### src/rtl/ahb_lite_req_arbiter.sv
// ahb_lite_req_arbiter: round-robin share of one AHB-Lite master port
// between NUM_REQ local requesters, one SINGLE transfer at a time.
module ahb_lite_req_arbiter #(
    parameter int NUM_REQ        = 2,
    parameter int AHB_ADDR_WIDTH = 32,
    parameter int AHB_DATA_WIDTH = 32
) (
    input  logic                              HCLK,
    input  logic                              HRESETn,
    input  logic [NUM_REQ-1:0]                req_valid,
    output logic [NUM_REQ-1:0]                req_ready,
    input  logic [NUM_REQ-1:0]                req_write,
    input  logic [NUM_REQ*AHB_ADDR_WIDTH-1:0] req_addr,
    input  logic [NUM_REQ*AHB_DATA_WIDTH-1:0] req_wdata,
    input  logic [NUM_REQ*3-1:0]              req_size,
    output logic [NUM_REQ-1:0]                rsp_valid,
    output logic [AHB_DATA_WIDTH-1:0]         rsp_rdata,
    output logic                              rsp_err,
    output logic                              HSEL,
    output logic [AHB_ADDR_WIDTH-1:0]         HADDR,
    output logic [1:0]                        HTRANS,
    output logic                              HWRITE,
    output logic [2:0]                        HSIZE,
    output logic [2:0]                        HBURST,
    output logic                              HMASTLOCK,
    output logic [3:0]                        HPROT,
    output logic [AHB_DATA_WIDTH-1:0]         HWDATA,
    input  logic [AHB_DATA_WIDTH-1:0]         HRDATA,
    input  logic                              HREADY,
    input  logic                              HRESP
);

    localparam int AW = AHB_ADDR_WIDTH;
    localparam int DW = AHB_DATA_WIDTH;
    localparam int IW = $clog2(NUM_REQ);
    localparam logic [2:0] MAX_SIZE = 3'($clog2(DW / 8));
    localparam logic [1:0] T_IDLE   = 2'b00;
    localparam logic [1:0] T_NONSEQ = 2'b10;

    typedef enum logic [1:0] {IDLE, ADDR, DATA, REJ} state_t;

    state_t         state;
    logic [IW-1:0]  rr;
    logic [IW-1:0]  gnt;
    logic [IW-1:0]  own;
    logic           gnt_any;
    logic [NUM_REQ-1:0] gnt_oh;
    logic           l_write;
    logic [DW-1:0]  l_wdata;
    logic           g_write;
    logic [AW-1:0]  g_addr;
    logic [DW-1:0]  g_wdata;
    logic [2:0]     g_size;
    logic [AW-1:0]  g_mask;
    logic           g_legal;

    // Rotating search, starting one past the last winner.
    always_comb begin
        gnt_any = 1'b0;
        gnt     = rr;
        for (int k = 1; k <= NUM_REQ; k++) begin
            if (!gnt_any &&
                |(req_valid & (NUM_REQ'(1) << ((int'(rr) + k) % NUM_REQ)))) begin
                gnt_any = 1'b1;
                gnt     = IW'((int'(rr) + k) % NUM_REQ);
            end
        end
    end

    assign gnt_oh  = NUM_REQ'(1) << gnt;
    assign g_write = |(req_write & gnt_oh);
    assign g_addr  = AW'(req_addr >> (int'(gnt) * AW));
    assign g_wdata = DW'(req_wdata >> (int'(gnt) * DW));
    assign g_size  = 3'(req_size >> (int'(gnt) * 3));
    assign g_mask  = (AW'(1) << g_size) - AW'(1);
    assign g_legal = (g_size <= MAX_SIZE) && ((g_addr & g_mask) == '0);

    // Accept is gated by reset so nothing is handed over that cannot be latched.
    assign req_ready = (state == IDLE && HRESETn && gnt_any) ? gnt_oh : '0;

    assign HBURST    = 3'b000;
    assign HMASTLOCK = 1'b0;
    assign HPROT     = 4'b0011;

    always_ff @(posedge HCLK or negedge HRESETn) begin
        if (!HRESETn) begin
            state     <= IDLE;
            rr        <= '0;
            own       <= '0;
            l_write   <= 1'b0;
            l_wdata   <= '0;
            HSEL      <= 1'b0;
            HADDR     <= '0;
            HTRANS    <= T_IDLE;
            HWRITE    <= 1'b0;
            HSIZE     <= 3'b000;
            HWDATA    <= '0;
            rsp_valid <= '0;
            rsp_err   <= 1'b0;
            rsp_rdata <= '0;
        end else begin
            rsp_valid <= '0;
            rsp_err   <= 1'b0;
            rsp_rdata <= '0;
            unique case (state)
                IDLE: begin
                    if (gnt_any) begin
                        rr      <= gnt;
                        own     <= gnt;
                        l_write <= g_write;
                        l_wdata <= g_wdata;
                        if (g_legal) begin
                            state  <= ADDR;
                            HSEL   <= 1'b1;
                            HTRANS <= T_NONSEQ;
                            HADDR  <= g_addr;
                            HWRITE <= g_write;
                            HSIZE  <= g_size;
                        end else begin
                            state     <= REJ;
                            rsp_valid <= gnt_oh;
                            rsp_err   <= 1'b1;
                        end
                    end
                end
                REJ: state <= IDLE;
                ADDR: begin
                    if (HREADY) begin
                        state  <= DATA;
                        HSEL   <= 1'b0;
                        HTRANS <= T_IDLE;
                        HWDATA <= l_wdata;
                    end
                end
                DATA: begin
                    if (HREADY) begin
                        state     <= IDLE;
                        rsp_valid <= NUM_REQ'(1) << own;
                        rsp_err   <= HRESP;
                        rsp_rdata <= l_write ? '0 : HRDATA;
                    end
                end
                default: state <= IDLE;
            endcase
        end
    end

endmodule

### config.mk
export PLATFORM = ihp-sg13g2
export DESIGN_NAME = ahb_lite_req_arbiter
export DESIGN_NICKNAME = d
export VERILOG_FILES = /design/src/rtl/ahb_lite_req_arbiter.sv
export SDC_FILE = /design/constraint.sdc
export NUM_CORES = 1
export LEC_CHECK = 0
export BUFFER_PORTS_ARGS = -buffer_cell sg13g2_buf_4
export CORE_ASPECT_RATIO = 0.9
export CORE_MARGIN = 25
export CORE_UTILIZATION = 36
export DETAILED_ROUTE_END_ITERATION = 6
export PLACE_DENSITY = 0.62
export SLEW_MARGIN = 20
export SYNTH_ARGS = -nofsm -noshare
export SYNTH_HDL_FRONTEND = slang
export SYNTH_SLANG_ARGS = --single-unit
### constraint.sdc
create_clock -name HCLK -period 2.1 [get_ports HCLK]
set_clock_uncertainty 0.15 [all_clocks]
set_input_delay 0.315 -clock HCLK [delete_from_list [all_inputs] [get_ports HCLK]]
set_output_delay 0.315 -clock HCLK [all_outputs]
set_load 0.1 [all_outputs]
After elaboration in Yosys (flattened, before gate mapping):

Index checks and enable logic that the tools add are counted.
W data, S select, Z words.

* input bits: 174
* output and inout bits: 116
* word-level logic and storage cells: 83
* register bits after elaboration: 142

* mux-type cells: 28
* bitwise gates (word level): 6
* reductions and logical operators: 16
* equal/unequal tests: 7
* shifts and indexed selects: 8
* add/subtract/negate cells: 3
* magnitude comparators: 1
* $mul: 1

Operators with widths (number)
* $shr A64 B6 Y32: 2
* $mux W32: 3
* $shl A1 B32 Y2 const A: 2
* $and A32 B32 Y32: 1
* $logic_not A32 Y1: 1
* $shl A1 B3 Y32 const A: 1
* $sub A32 B2 Y32 const B: 1
* $mux W2: 10
* $mux W1: 10
* $ne A2 B2 Y1 const B: 4
* $pmux W2 S2: 2
* $pmux W2 S4: 1
* $and A2 B2 Y2: 3
* $reduce_and A3 Y1: 2
* $reduce_or A2 Y1: 3
* $shr A6 B3 Y3: 1
* $eq A2 B2 Y1 const B: 2
* $logic_and A1 B1 Y1: 4
* $pmux W1 S2: 2
* $reduce_and A2 Y1: 2
* $reduce_and A4 Y1: 1
* $shl A1 B1 Y2 const A: 2
* $le A3 B2 Y1 const B: 1
* $mul A1 B2 Y3 const B: 1
* other kinds (6): 8

Logic depth before layout (Yosys ltp):

Gate-level depths: netlist of run 1.

* depth after elaboration: 19
* depth in mapped cells: 8

Worst setup path after synthesis of run 1:

Ideal clock, no wire load.

* path kind: in2out
* start: in req_valid[1]
* end: out req_ready[1]
* data arrival time: 1.441 ns
* path buffers: 3
* setup slack: 0.194 ns
* required time: 1.635 ns
* stages: 6
* cells stage by stage: nand2b_1 -> o21ai_1 -> buf_2 -> buf_8 -> buf_2 -> nor2b_1

* word-level cells in the longest chain between the ends: 8
* elaborated cells on any way between the ends: 13

RTL lines
* start, declared: line 10 `input logic [NUM_REQ-1:0] req_valid,`
* $and A2 B2 Y2: line 63 `|(req_valid & (NUM_REQ'(1) << ((int'(rr) + k) % NUM_REQ)))) begin`
* $reduce_or A2 Y1: line 63
* $mux W1: line 62 `if (!gnt_any &&`
* $logic_not A1 Y1: line 62
* $logic_and A1 B1 Y1: line 62
* $mux W1: line 62
* $shl A1 B1 Y2 or $logic_and A1 B1 Y1 (tied branches): line 70, 79
* $mux W2 *: line 79 `assign req_ready = (state == IDLE && HRESETn && gnt_any) ? gnt_oh : '0;`
* end, declared: line 11 `output logic [NUM_REQ-1:0] req_ready,`

Every way passes the cells marked *; elsewhere a longest branch is shown, timed or not.

==> impl_metrics.tcl, run 1 <==
set metrics [dict create \
    io_pins 290 \
    worst_setup_path_start_kind "flip-flop" \
    synthCells 417 \
    hold_viol 0 \
    track_usage_pct 7.74 \
    fin_ws_ns 0.169 \
    syn_to_final_growth_pct 57.1 \
    cpLargestDelayFamily "buffers and inverters" \
    cts_sinks 140 \
    die_w_um 234 \
    drv_cap 0 \
    first_pass_iters 4 \
    nNetsFinal 991 \
    crit_slowest_cell "dfrbpq_1" \
    cts_root_buf "buf_8" \
    worst_pin_slew_ns 0.369 \
    critPathRequiredTime_ns 1.63 \
    slowest_delay_ns 0.21 \
    hold_depth 3 \
    cts_htree_levels 5 \
    avgViaCountPerCell 5.30 \
    drt-metal2-wl_mm 15.5 \
    grt_pass1_wl_mm 42.5 \
    vias 4381 \
    r2r-start "own" \
    grt_pass1_vias 5279 \
    hold_class "input port to flip-flop" \
    grt_overflow 0 \
    clk_latency_ns 0.36 \
    die_area_um2 50600 \
    taps 0 \
    powerDensity_nw_per_um2 829 \
    worst-path-buf-inv 4 \
    tns_ns 0 \
    worstSetupPathType "flip-flop to primary output" \
    place_inst 730 \
    ff2ff_path_depth 7 \
    ys_seq_area_share_pct 62.2 \
    syn_area_per_cell_um2 26.4 \
    drt_iter0_markers 166 \
    max_freq_ghz 0.518 \
    fin_cells 827 \
    numCtsBuffers 49 \
    timing.hold.ws_ns 0.0798 \
    rsz0062_at_grt "no" \
    worstHoldStart "req_valid[0]" \
    violations "max-fanout violations" \
    yosysTopAreaCellShare_pct 62.2 \
    fanout_violations 1 \
    clkSlewWorstSetupHoldPaths_ns 0.03 \
    grt_max_degree 17 \
    report.final.slew_viol_count 0 \
    ant_nets 0 \
    synth_area_um2 11000 \
    synth-seq-cells 140 \
    ir_drop_v 0.0109 \
    avgRoutedWirePerCell_um 35.7 \
    synth_cell_types 24 \
    gp_congestion 0.606 \
    core_um2 29900 \
    diodes 0 \
    wirelength_mm 29.5 \
    r2r_slack_ns 0.37 \
    crit_top_cell "buf_2" \
    r2r-end "l_wdata[10]" \
    metal3_length_mm 13.9 \
    outcome "complete, but fails checks" \
    die_h_um 216 \
    fin_crit_ns 1.93 \
    end_kind "primary output" \
    wl_metal4_um 184 \
    cts_setup_buffers 0 \
    fin_crit_sh_pct 92.0 \
    start_util_pct 36.9 \
    port_buffers 280 \
    max_slew_margin_pct 85.3 \
    cts_buffer_depth 3 \
    drc_errors 0 \
    place_hpwl_mm 24.0 \
    antenna_found_initial 0 \
    ys_warn_count 1 \
    min_to "own" \
    place_ws_ns 0.246 \
    synthFlopType "dfrbpq_1" \
    synth_area_leaders "dfrbpq_1, mux2_1, and2_1" \
    nFillCells 1440 \
    cts_tree "built" \
    total_power_mw 14.4 \
    cp_cell_sequence "inv_1, o21ai_1, buf_2, buf_2, nor2b_1, buf_4" \
    cp_max_fo 8 \
    worst-endpoint-arrival_ns 1.47 \
    rows 43 \
    synth_top_area_cell "dfrbpq_1" \
    layout-drive-gt1-share_pct 41.5 \
    leakagePower_nw 979 \
    setup_viol 0 \
]
[synthesized netlist by cell type, types with 2 or more instances]
cell,instances
o21ai_1,6
nor2_1,5
nand2_1,4
nand2b_1,4
buf_2,14
buf_16,3
a22oi_1,2
a21oi_1,3
buf_8,4
buf_1,12
and2_1,33
inv_1,6
nor2b_1,3
nor3_1,2
nor2b_2,2
mux2_1,167
dfrbpq_1,140
[power breakdown]
part           switching [mW]  internal, mW
Sequential              0.389          5.14
Combinational            3.56          2.03
Clock                   0.964          2.27
Total                    4.92          9.43
[worst min-delay path: stages]
cell     delay [ns]
buf_4          0.07
and2_1         0.09
a22oi_1        0.07
[stage by stage]
step,util [%],instance area [µm²]
2_1_floorplan,-,11100
3_3_place_gp,50.7,15200
3_5_place_dp,50.7,15200
4_1_cts,57.9,17300
5_1_grt,57.9,17300
6_report,57.9,17300
[sequential cells by signal (all words and copies together), names as in the netlist]
register and cells:
rsp_valid 2, HADDR 32, l_write 1, state 2, rsp_rdata 32, l_wdata 32, HWRITE 1, HTRANS 1
HSIZE 3, own 1, rsp_err 1, HWDATA 32
[metal layers]
layer | track usage [%] | share of wire (%) | vias up
Metal1 | - | - | 2354
Metal2 | 18.1 | 52 | 2000
Metal3 | 13.3 | 47 | 27
Metal4 | 0.0879 | 0.62 | 0
Metal5 | 0 | 0 | -
[layout by cell type, fill, tap and decap left out, drive strengths merged]
cell | Yosys | layout
nand2b | 4 | 4
a22oi | 2 | 2
nor3 | 2 | 2
inv | 6 | 18
buf | 33 | 388
a221oi | 1 | 1
tielo | 1 | 7
o21ai | 6 | 6
mux2 | 168 | 168
tiehi | 1 | 2
nor2b | 5 | 5
nand3 | 1 | 1
dfrbpq | 140 | 140
a21oi | 3 | 3
nand4 | 1 | 1
and2 | 33 | 33
nor2 | 6 | 6
nand2 | 4 | 4
dlygate4sd3 | 0 | 36
[logic make-up (layout without fill, tap and decap cells)]
kind of cell	count (synthesis)	count (layout)	share of synthesized area [%]
flip-flops	140	140	62.2
other	2	9	0.132
multiplexers	168	168	27.7
AND/OR/NAND/NOR	56	56	4.56
buffers and inverters	39	442	4.33
AO/OA/AOI/OAI	12	12	1.07
[worst max path at each step]
| stage | startpoint | endpoint | slack (ns) | cells after the start |
|---|---|---|---|---|
| after CTS | own | req_ready[1] | 0.10 | 6 |
| after floorplan | req_valid[1] | req_ready[1] | 0.19 | 6 |
| after detailed placement | req_valid[1] | l_wdata[10] | 0.25 | 8 |
| after global routing | own | req_ready[1] | 0.06 | 6 |
| after global placement | req_valid[1] | l_wdata[10] | 0.27 | 8 |
| final | own | req_ready[1] | 0.17 | 6 |
[cell type report]
cell class                 count  area (µm²)  share of cell area [%]
clock buffer                  49        1500                    8.69
clock inverter                12        65.3                   0.377
timing repair buffer         375        5110                    29.5
inverter                       6        32.7                   0.189
tie                            9        65.3                   0.377
sequential                   140        6860                    39.6
multi-input combinational    236        3670                    21.2
[what timing repair did]
action                                  in CTS  in global routing
resized for setup                            0                  1
endpoints found under the hold margin       36                  0
hold buffers                                36                  0
endpoints found under the setup margin       0                  1
(Power assumes the default switching activity.)
==> run 2: changes to the inputs <==
--- a/config.mk
+++ b/config.mk
@@ -8,9 +8,9 @@
 export BUFFER_PORTS_ARGS = -buffer_cell sg13g2_buf_4
 export CORE_ASPECT_RATIO = 0.9
 export CORE_MARGIN = 25
-export CORE_UTILIZATION = 36
+export CORE_UTILIZATION = 30
 export DETAILED_ROUTE_END_ITERATION = 6
-export PLACE_DENSITY = 0.62
+export PLACE_DENSITY = 0.53
 export SLEW_MARGIN = 20
 export SYNTH_ARGS = -nofsm -noshare
 export SYNTH_HDL_FRONTEND = slang
==> impl_metrics.tcl, run 2 (synthesized netlist as in run 1, its figures left out) <==
set metrics [dict create \
    slowest_delay_ns 0.37 \
    cp-startpoint "req_valid[1]" \
    max_freq_ghz 0.507 \
    antenna_found_initial 0 \
    stdcell_area_um2 17300 \
    layout-drive-gt1-share_pct 42.0 \
    worst-endpoint-arrival_ns 1.51 \
    cts_sinks 140 \
    switching_share_pct 34.3 \
    critPathRequiredTime_ns 1.63 \
    cts_tree "built" \
    grt_pass1_vias 5084 \
    drt_iter0_markers 143 \
    grt_overflow 0 \
    crit_top_cell "buf_4" \
    core_um2 35700 \
    tns_ns 0 \
    final_cell_mix "buf_4, mux2_1, dfrbpq_1" \
    max_slew_margin_pct 85.8 \
    nFillCells 1945 \
    die_area_um2 58400 \
    switching_power_mw 4.93 \
    taps 0 \
    crit_path_end "req_ready[1]" \
    start_util_pct 30.8 \
    seq_power_share_pct 38.5 \
    worst_setup_path_start_kind "input port" \
    cp_cell_sequence "dlygate4sd3_1, buf_4, nand2b_1, o21ai_1, buf_2, nor2b_1, buf_4" \
    final_common_cell "buf_4" \
    violations "max-fanout violations" \
    ant_nets 0 \
    cts_htree_levels 5 \
    nNetsFinal 987 \
    cts_buffer_depth 3 \
    outcome "complete, but fails checks" \
    worstSetupPathType "input port to primary output" \
    place_area_um2 15100 \
    die_w_um 252 \
    drv_cap 0 \
    r2r-start "own" \
    ff2ff_path_depth 7 \
    crit_slowest_cell "dlygate4sd3_1" \
    fin_crit_ns 1.97 \
    cp_max_fo 5 \
    setup_viol 0 \
    place_ws_ns 0.257 \
    avgViaCountPerCell 5.45 \
    rows 47 \
    syn_to_final_growth_pct 56.8 \
    pwr-share-comb_pct 39.0 \
    end_kind "primary output" \
    io_pins 290 \
    wirelength_mm 30.6 \
    report.final.slew_viol_count 0 \
    grt_pass1_wl_mm 43.7 \
    grtUsagemetal4_pct 0.197 \
    ir_drop_v 0.0141 \
    drc_errors 0 \
    first_pass_iters 4 \
    track_usage_pct 6.87 \
    r2r-end "HADDR[28]" \
    busiest_layer "Metal2" \
    avgRoutedWirePerCell_um 37.2 \
    fin_crit_sh_pct 94.0 \
    leakagePower_nw 1340 \
    clk_latency_ns 0.36 \
    fanout_violations 1 \
    grt_util_metal2_pct 16.8 \
    hold_viol 0 \
    clock_power_share_pct 22.5 \
    grt.metal3_usage_pct 11.1 \
    powerDensity_nw_per_um2 831 \
    worst_pin_slew_ns 0.355 \
    port_buffers 280 \
    fin_ws_ns 0.126 \
    hold_class "input port to flip-flop" \
    p_int_mw 9.44 \
    numCtsBuffers 49 \
    rsz0062_at_grt "no" \
    place_hpwl_mm 25.2 \
    diodes 0 \
    cts_root_buf "buf_8" \
    grt_max_degree 17 \
    clkSlewWorstSetupHoldPaths_ns 0.02 \
    gp_congestion 0.570 \
    r2r_slack_ns 0.41 \
    vias 4484 \
    die_h_um 232 \
]
==> run 2: final cells by class <==
class | count | area [µm²] | area share, %
clock inverter | 12 | 65.3 | 0.378
timing repair buffer | 371 | 5090 | 29.4
tie | 9 | 65.3 | 0.378
inverter | 6 | 32.7 | 0.189
sequential | 140 | 6860 | 39.7
clock buffer | 49 | 1500 | 8.70
multi-input combinational | 236 | 3670 | 21.2
==> run 2: metal layers <==
metal / vias to the layer above / routed length [µm]
Metal1: 2348 / -
Metal2: 2105 / 16600
Metal3: 31 / 13600
Metal4: 0 / 404
Metal5: - / 0
==> run 2: what timing repair did <==
action,4_1_cts,5_1_grt
setup buffers,0,1
endpoints found under the setup margin,0,1
resized for setup,0,1
endpoints found under the hold margin,36,0
hold buffers,36,0
==> run 2: power by group through the flow <==
stage	clock (mW)	combinational (mW)	sequential, mW
after floorplan	0	1.62	7.96
after detailed placement	0	5.62	5.56
after global placement	0	5.61	5.55
after global routing	3.42	5.85	5.63
after CTS	3.28	5.67	5.55
final	3.24	5.61	5.52
==> run 2: how the worst min path moves through the flow <==
| stage | startpoint | to | slack [ns] | depth (start not counted) |
|---|---|---|---|---|
| 5_1_grt | HRESP | rsp_err | 0.007 | 3 |
| 3_5_place_dp | HSIZE[2] | HSIZE[2] | 0.13 | 1 |
| 3_3_place_gp | HSIZE[2] | HSIZE[2] | 0.14 | 1 |
| 2_1_floorplan | own | rsp_valid[0] | 0.13 | 1 |
| 4_1_cts | HRESP | rsp_err | 0.002 | 3 |
| 6_report | HRESP | rsp_err | 0.01 | 3 |
==> run 2: per-stage QoR <==
step	std cells	power [mW]	utilization (%)	hold WS, ns
final	823	14.4	48.4	0.0116
after global routing	823	14.9	48.4	0.00694
after CTS	822	14.5	48.3	0.00238
after detailed placement	725	11.2	42.3	0.132
after global placement	725	11.2	42.3	0.135
after floorplan	424	9.58	-	0.128
==> run 2: worst max-delay path, delay by kind of cell <==
kind | cells | cell delay, ns
AOI/OAI and AO/OA | 1 | 0.16
and+or+nand+nor | 2 | 0.18
buffers and inverters | 4 | 0.84
==> run 3: changes to the inputs <==
--- a/config.mk
+++ b/config.mk
@@ -5,12 +5,11 @@
 export SDC_FILE = /design/constraint.sdc
 export NUM_CORES = 1
 export LEC_CHECK = 0
-export BUFFER_PORTS_ARGS = -buffer_cell sg13g2_buf_4
+export BUFFER_PORTS_ARGS = -buffer_cell sg13g2_buf_2
 export CORE_ASPECT_RATIO = 0.9
 export CORE_MARGIN = 25
 export CORE_UTILIZATION = 30
 export DETAILED_ROUTE_END_ITERATION = 6
-export PLACE_DENSITY = 0.53
 export SLEW_MARGIN = 20
 export SYNTH_ARGS = -nofsm -noshare
 export SYNTH_HDL_FRONTEND = slang
==> impl_metrics.tcl, run 3 (synthesized netlist as in run 1, its figures left out) <==
set metrics [dict create \
    fin_ws_ns 0.235 \
    setup_viol 0 \
    total_power_mw 13.9 \
    place_inst 732 \
    nNetsFinal 990 \
    tns_ns 0 \
    port_buffers 280 \
    die_h_um 232 \
    cts_buffer_depth 3 \
    cts_htree_levels 5 \
    final_cell_mix "buf_2, mux2_1, dfrbpq_1" \
    hold_class "input port to flip-flop" \
    worst_setup_path_start_kind "flip-flop" \
    layout-drive-gt1-share_pct 40.7 \
    cp_cell_sequence "inv_1, o21ai_1, buf_2, buf_1, nor2_1, buf_16" \
    avgRoutedWirePerCell_um 36.0 \
    grt_pass1_wl_mm 42.1 \
    leakagePower_nw 1380 \
    core_um2 35700 \
    rsz0062_at_grt "no" \
    clkSlewWorstSetupHoldPaths_ns 0.02 \
    clk_latency_ns 0.36 \
    max_slew_margin_pct 89.0 \
    violations "max-fanout violations" \
    drt_iter0_markers 138 \
    gp_congestion 0.594 \
    report.final.slew_viol_count 0 \
    place_area_um2 13700 \
    taps 0 \
    fanout_violations 1 \
    critPathRequiredTime_ns 1.63 \
    powerDensity_nw_per_um2 880 \
    rows 47 \
    first_pass_iters 4 \
    outcome "complete, but fails checks" \
    cp-startpoint "own" \
    worst_pin_slew_ns 0.277 \
    wirelength_mm 29.7 \
    vias 4414 \
    grt_pass1_vias 5072 \
    fin_crit_sh_pct 88.8 \
    drc_errors 0 \
    die_w_um 252 \
    worstHoldStart "HRESP" \
    ir_drop_v 0.00989 \
    final_common_cell "buf_2" \
    stdcell_area_um2 15800 \
    max_freq_ghz 0.536 \
    slowest_delay_ns 0.21 \
    cts_root_buf "buf_8" \
    place_hpwl_mm 23.9 \
    diodes 0 \
    io_pins 290 \
    cp_max_fo 7 \
    worstSetupPathType "flip-flop to primary output" \
    cts_sinks 140 \
    antenna_found_initial 0 \
    worst-endpoint-arrival_ns 1.40 \
    final_core_util_pct 44.2 \
    r2r-start "own" \
    avgViaCountPerCell 5.34 \
    cts_hold_buf 33 \
    end_kind "primary output" \
    cts_setup_buffers 0 \
    fin_cells 826 \
    cts_tree "built" \
    track_usage_pct 6.62 \
    ctsResizeCount 0 \
    fin_crit_ns 1.86 \
    start_util_pct 30.8 \
    ant_nets 0 \
    grt_max_degree 17 \
    timing.hold.ws_ns 0.0122 \
    grt_overflow 0 \
    syn_to_final_growth_pct 43.3 \
    place_ws_ns 0.263 \
    drv_cap 0 \
    numCtsBuffers 49 \
    crit_slowest_cell "buf_1" \
    die_area_um2 58400 \
    hold_viol 0 \
]
## run 3: cell type report
| cell class | count | area [µm²] |
|---|---|---|
| clock inverter | 12 | 65.3 |
| clock buffer | 49 | 1500 |
| timing repair buffer | 374 | 3600 |
| multi-input combinational | 236 | 3670 |
| fill | 2069 | 19900 |
| sequential | 140 | 6860 |
| tie | 9 | 65.3 |
| inverter | 6 | 32.7 |
## run 3: routing by layer
layer / vias up / wire length [µm] / global-route usage, %
Metal1: 2357 / - / -
Metal2: 2033 / 15900 / 15.8
Metal5: - / 0 / 0
Metal4: 0 / 244 / 0.0584
Metal3: 24 / 13600 / 11.1
## run 3: critical path: cells and delay by family (launching register included)
family / cells / cell delay [ns]
DFF: 1 / 0.20
buffers and inverters: 4 / 0.57
AOI/OAI and AO/OA: 1 / 0.13
and+or+nand+nor: 1 / 0.14
## run 3: path summary, 6_finish.rpt
check / cells after the start / slack [ns] / end
hold reg to reg: 1 / 0.13 / HSIZE[2]
min in group asynchronous: 2 / 0.22 / HWDATA[10]
setup / recovery: 6 / 0.24 / req_ready[0]
setup reg to reg: 7 / 0.46 / l_wdata[13]
hold / removal: 3 / 0.01 / rsp_err
max in group asynchronous: 4 / 1.07 / rsp_valid[1]
## run 3: report_power, final
part,internal [mW],total [mW],switching (mW)
combinational,1.62,5.17,3.55
sequential,5.14,5.49,0.354
clock,2.27,3.24,0.970
